<file path="src/rtl/reg_file_sb.sv">
// Register file with two combinational read ports, one synchronous write port,
// optional write-through bypass, optional hardwired-zero r0 and a pending-write scoreboard.
module reg_file_sb #(
    parameter int WIDTH    = 32,
    parameter int DEPTH    = 32,
    parameter bit ZERO_REG = 1'b1,
    parameter bit BYPASS   = 1'b1,
    localparam int ADDR_W  = $clog2(DEPTH)
) (
    input  logic              clk_i,
    input  logic              rst_i,
    input  logic [ADDR_W-1:0] a1_i,
    input  logic [ADDR_W-1:0] a2_i,
    output logic [WIDTH-1:0]  rd1_o,
    output logic [WIDTH-1:0]  rd2_o,
    input  logic [ADDR_W-1:0] a3_i,
    input  logic              we3_i,
    input  logic [WIDTH-1:0]  wd3_i,
    input  logic              issue_en_i,
    input  logic [ADDR_W-1:0] issue_a_i,
    output logic              busy1_o,
    output logic              busy2_o,
    output logic              any_busy_o
);
    logic [WIDTH-1:0] regs_q [DEPTH];
    logic [DEPTH-1:0] pending_q, pending_d;
    logic             wr_en;

    logic [1:0][ADDR_W-1:0] ra;
    logic [1:0][WIDTH-1:0]  rd;
    logic [1:0]             busy;

    assign wr_en = we3_i && !(ZERO_REG && (a3_i == '0));

    always_ff @(posedge clk_i) begin
        if (rst_i) begin
            for (int i = 0; i < DEPTH; i++) regs_q[i] <= '0;
        end else if (wr_en) begin
            regs_q[a3_i] <= wd3_i;
        end
    end

    // Issue is applied after writeback clear so a newer producer keeps the register pending.
    always_comb begin
        pending_d = pending_q;
        if (we3_i)      pending_d[a3_i]      = 1'b0;
        if (issue_en_i) pending_d[issue_a_i] = 1'b1;
        if (ZERO_REG)   pending_d[0]         = 1'b0;
    end

    always_ff @(posedge clk_i) begin
        if (rst_i) pending_q <= '0;
        else       pending_q <= pending_d;
    end

    assign ra = {a2_i, a1_i};

    for (genvar p = 0; p < 2; p++) begin : g_rport
        logic hit, zero;
        assign hit  = BYPASS && we3_i && (a3_i == ra[p]);
        assign zero = ZERO_REG && (ra[p] == '0);

        always_comb begin
            rd[p] = regs_q[ra[p]];
            if (zero)     rd[p] = '0;
            else if (hit) rd[p] = wd3_i;
        end

        assign busy[p] = pending_q[ra[p]] & ~hit;
    end

    assign rd1_o      = rd[0];
    assign rd2_o      = rd[1];
    assign busy1_o    = busy[0];
    assign busy2_o    = busy[1];
    assign any_busy_o = |pending_q;
endmodule
</file>
<file path="config.mk">
export PLATFORM = asap7
export DESIGN_NAME = reg_file_sb
export DESIGN_NICKNAME = d
export VERILOG_FILES = /design/src/rtl/reg_file_sb.sv
export SDC_FILE = /design/constraint.sdc
export NUM_CORES = 2
export LEC_CHECK = 0
export BUFFER_PORTS_ARGS = -buffer_cell BUFx2_ASAP7_75t_R
export CELL_PAD_IN_SITES_DETAIL_PLACEMENT = 1
export CELL_PAD_IN_SITES_GLOBAL_PLACEMENT = 1
export CORE_MARGIN = 1.5
export CORE_UTILIZATION = 46
export CORNER = TC
export DETAILED_ROUTE_END_ITERATION = 8
export PLACE_DENSITY = 0.75
export SLEW_MARGIN = 30
export SYNTH_ARGS = -nofsm -noshare
export SYNTH_HDL_FRONTEND = slang
export SYNTH_SLANG_ARGS = --single-unit
</file>
<file path="constraint.sdc">
# times in ps, capacitances in fF
create_clock -name clk_i -period 250 [get_ports clk_i]
set_input_delay 25 -clock clk_i [delete_from_list [all_inputs] [get_ports clk_i]]
set_output_delay 25 -clock clk_i [all_outputs]
set_load 2 [all_outputs]
</file>
Word-level counts from Yosys, hierarchy flattened
Memories as Yosys holds them, arrays and structs flattened.
Index checks and enable logic that the tools add are counted.
- logic and storage cells: 51
- register bits: 32
- input port bits: 56
- memory bits (writable): 1024
- memories kept: 1
- bitwise operators: 7
- $lt $le $gt $ge: 6
- multiplexer cells: 22
- reductions and logical operators: 11
- equal/unequal tests: 2
- memory list (name ; words ; bits a word ; read ports ; clocked after memory_dff ; write ports ; RTL line ; RTL):
    regs_q ; 32 ; 32 ; 2 ; 0 ; 32 ; 25 ; logic [WIDTH-1:0] regs_q [DEPTH];
- operator list (kind ; number):
    two-way mux 32 bit ; 7
    OR reduction 32 bit ; 2
    bitwise AND 32 bit ; 1
    inverter 32 bit ; 1
    bitwise OR 32 bit ; 1
    less-than comparator 5 x 6 -> 1 bit (second input constant) ; 4
    zero test 5 bit ; 3
    binary-select mux 1 bit (select 5 bit) ; 2
    demux 1 bit (select 5 bit) ; 2
    == test 5 bit ; 2
    greater-or-equal comparator 5 x 1 -> 1 bit (second input constant) ; 2
    two-way mux 1 bit ; 10
    logical AND 1 bit ; 5
    two-way mux 5 bit ; 1
    bitwise AND 1 bit ; 2
    inverter 1 bit ; 2
    zero test 1 bit ; 1

Longest topological paths before layout
- word-level depth: 9
- mapped depth: 10

Worst setup path after synthesis
No wires, ideal clock.
- kind: input to output
- start: in a1_i[3]
- end: out rd1_o[20]
- required time: 225.0 ps
- stages: 8
- setup slack: -27.2 ps
- buffers on the path: 2
- data arrival time: 252.2 ps
- path through: BUFx2 -> INVx1 -> AO221x1 -> NOR2x1 -> AND2x2 -> BUFx2 -> OR4x1 -> OA21x2
- word-level cells in the longest chain between the ends: 4
- ends and longest elaborated chain (element ; RTL line ; RTL):
    start: declaration ; 12 ; input logic [ADDR_W-1:0] a1_i,
    branches (longest 3 deep; another with memory read (32 x 32 bit)) ; n/a ;
    two-way mux 32 bit (*) ; 65 ; if (zero) rd[p] = '0;
    end: declaration ; 14 ; output logic [WIDTH-1:0] rd1_o,
Mark *: on every way between the ends.

==> results.ini <==
[status]
status=finished, violations left
failed_checks=negative setup slack

[finish]
antenna_cells=0
nets=8373
finalInstanceArea_mm2=0.00107
area_growth_pct=17.2
n_fill_cell=13521
drive_gt1_share_pct=49.7
final_common_cell=OA21x2
area.sequential_um2=298
final_cell_mix=1254 x OA21x2, 1210 x BUFx3, 1023 x DFFHQNx1
multiInputGateArea_um2=526

[route]
via_per_inst=9.10
ant_nets=0
wl_per_cell_um=3.59
routed_wirelength_um=31500
drtIter0Drc=1914
vias=79863
drc=0
drt_pass1_iterations=6

[power_and_ir_drop]
power_uw=11800
leakagePower_uw=1.23
ir_drop_mv=8.76
p_per_area_mw_per_mm2=11100

[floorplan]
row_count=164
die-height_um=47.5
chipWidth_um=47.5
ios=123
initial_core_util_pct=46.3
core-area_mm2=0.00197
dieArea_mm2=0.00226

[synthesis]
yosysTopAreaCell=DFFHQNx1
synth_area_um2=911
syn_avg_cell_area_um2=0.124
ys_seq_elements=1023
synth_top_area_share_pct=32.7
netlist_instances=7344
yosysUniqueCellTypes=42
synth_ff_type=DFFHQNx1
syn_nets=7400
yosys_warnings=1
synthTopCellsByArea=DFFHQNx1 33%, OA21x2 14%, OAI21x1 11%
yosysSeqAreaShare_pct=32.7
synthArstFlopShare_pct=0

[setup_path]
r2r_cells=5
crit_arrival_ps=381
r2r-start=pending_q[1]
path_class=reg -> out
critPathRequiredTime_ps=225
worstSetupStartpoint=regs_q[3][26]
crit_fanout=3
endpoint_kind=output pin
worstSetupStartpointType=flip-flop

[clocking]
clk_pin_slew_ps=16
cts_buffers=59
clk_latency_ps=99
cts.sinks=1023
htree_levels=2
cts.path.max_buffers=3
cts_tree=done
root_buffer=BUFx16f

[hold_path]
min_path_cells=4
hold_class=in -> reg
min_from=wd3_i[11]

[placed_design]
placed_area_mm2=0.00102
hpwlAfterDp_um=22600
gp_congestion=0.630
portBuffers=122

[timing]
skew_ps=0
fin_crit_ps=406
maxSlewHeadroom_pct=42.9
setup_violations=67
maxSlewViolCount=0
worst_slack_ps=-156
layout_worst_path_cycle_share_pct=162
max_freq_ghz=2.47
rsz0062_at_grt=yes
tightest_slew_ps=183
hold_viol=0

[global_routing]
grt_usage_pct=16.1
grt_first_pass_wirelength_um=44500
grt_start_max_net_pins=97
overflow=0
grt_pass1_vias=70419

[job]
drv_cap=0

## metrics by stage
stage	util (%)	hold slack [ps]	TNS [ps]	setup WS, ps	instances
floorplan	-	35.4	-904	-15.9	7344
global placement	51.8	62.7	-32124	-113	8537
detailed placement	51.8	63.5	-33309	-113	8537
CTS	54.2	1.10	-9914	-172	8762
global route	54.2	5.48	-9823	-172	8774
finish	54.2	15.5	-8804	-156	8774
## timing repair
action / in CTS / in global routing
pin swaps: 282 / 112
resized for setup: 141 / 13
hold buffers: 93 / 0
setup endpoints to repair: 67 / 67
setup buffers: 25 / 12
hold endpoints to repair: 587 / 0
## cells in the mapped netlist (110+ instances only)
library cell	number
OAI21x1	895
AO32x1	118
AND2x2	127
AO21x1	351
NAND2x1	770
OA211x2	725
BUFx2	648
NOR2x1	117
OR4x1	148
OA21x2	1254
DFFHQNx1	1023
AND3x1	110
INVx1	510
## sequential cells by signal, summed over array words and instances (netlist names)
name,count
pending_q,31
regs_q,992
## final cells by class
type / count / share of cell area [%]
Clock buffer: 100 / 3.08
Clock inverter: 7 / 0.0478
Inverter: 514 / 2.14
Multi-Input combinational cell: 4977 / 49.2
Sequential cell: 1023 / 27.9
Tap cell: 411 / 1.12
Timing Repair Buffer: 1742 / 16.4
## kinds of logic (layout without fill, tap and decap cells)
group	count (synthesis)	in the layout	synth area share, %
AO/OA/AOI/OAI	3550	3550	43.3
XOR/XNOR	1	1	0.0176
buffers and inverters	1344	2363	9.81
flip-flops	1023	1023	32.7
AND/OR/NAND/NOR	1426	1426	14.2
## report_power, final
part	total, uW	switching (uW)	internal (uW)
logic	2070	1130	931
clock network	4750	1850	2900
registers	5000	52.8	4950
total	11800	3030	8780
## layer usage
layer	GRT usage, %	up-vias	routed length [um]
M1	-	27918	-
M3	33.2	6059	15300
M7	0	-	0
M6	0	0	4
M2	36.3	45303	10600
M5	3.33	9	993
M4	5.27	574	4630
## critical path, cell delays in order (launching register included)
cell and delay, ps:
DFFHQNx1 64, NAND2x1 12, OA211x2 36, OA21x2 24, OR4x1 40, OA211x2 45, OA31x2 35, BUFx6f 23
## path summary, 6_finish.rpt
kind	to	slack [ps]
min reg2reg	regs_q[30][23]	66
max reg2reg	pending_q[1]	81
max	rd2_o[26]	-156
min	regs_q[30][11]	16
Power figures use the tool's default switching activity.
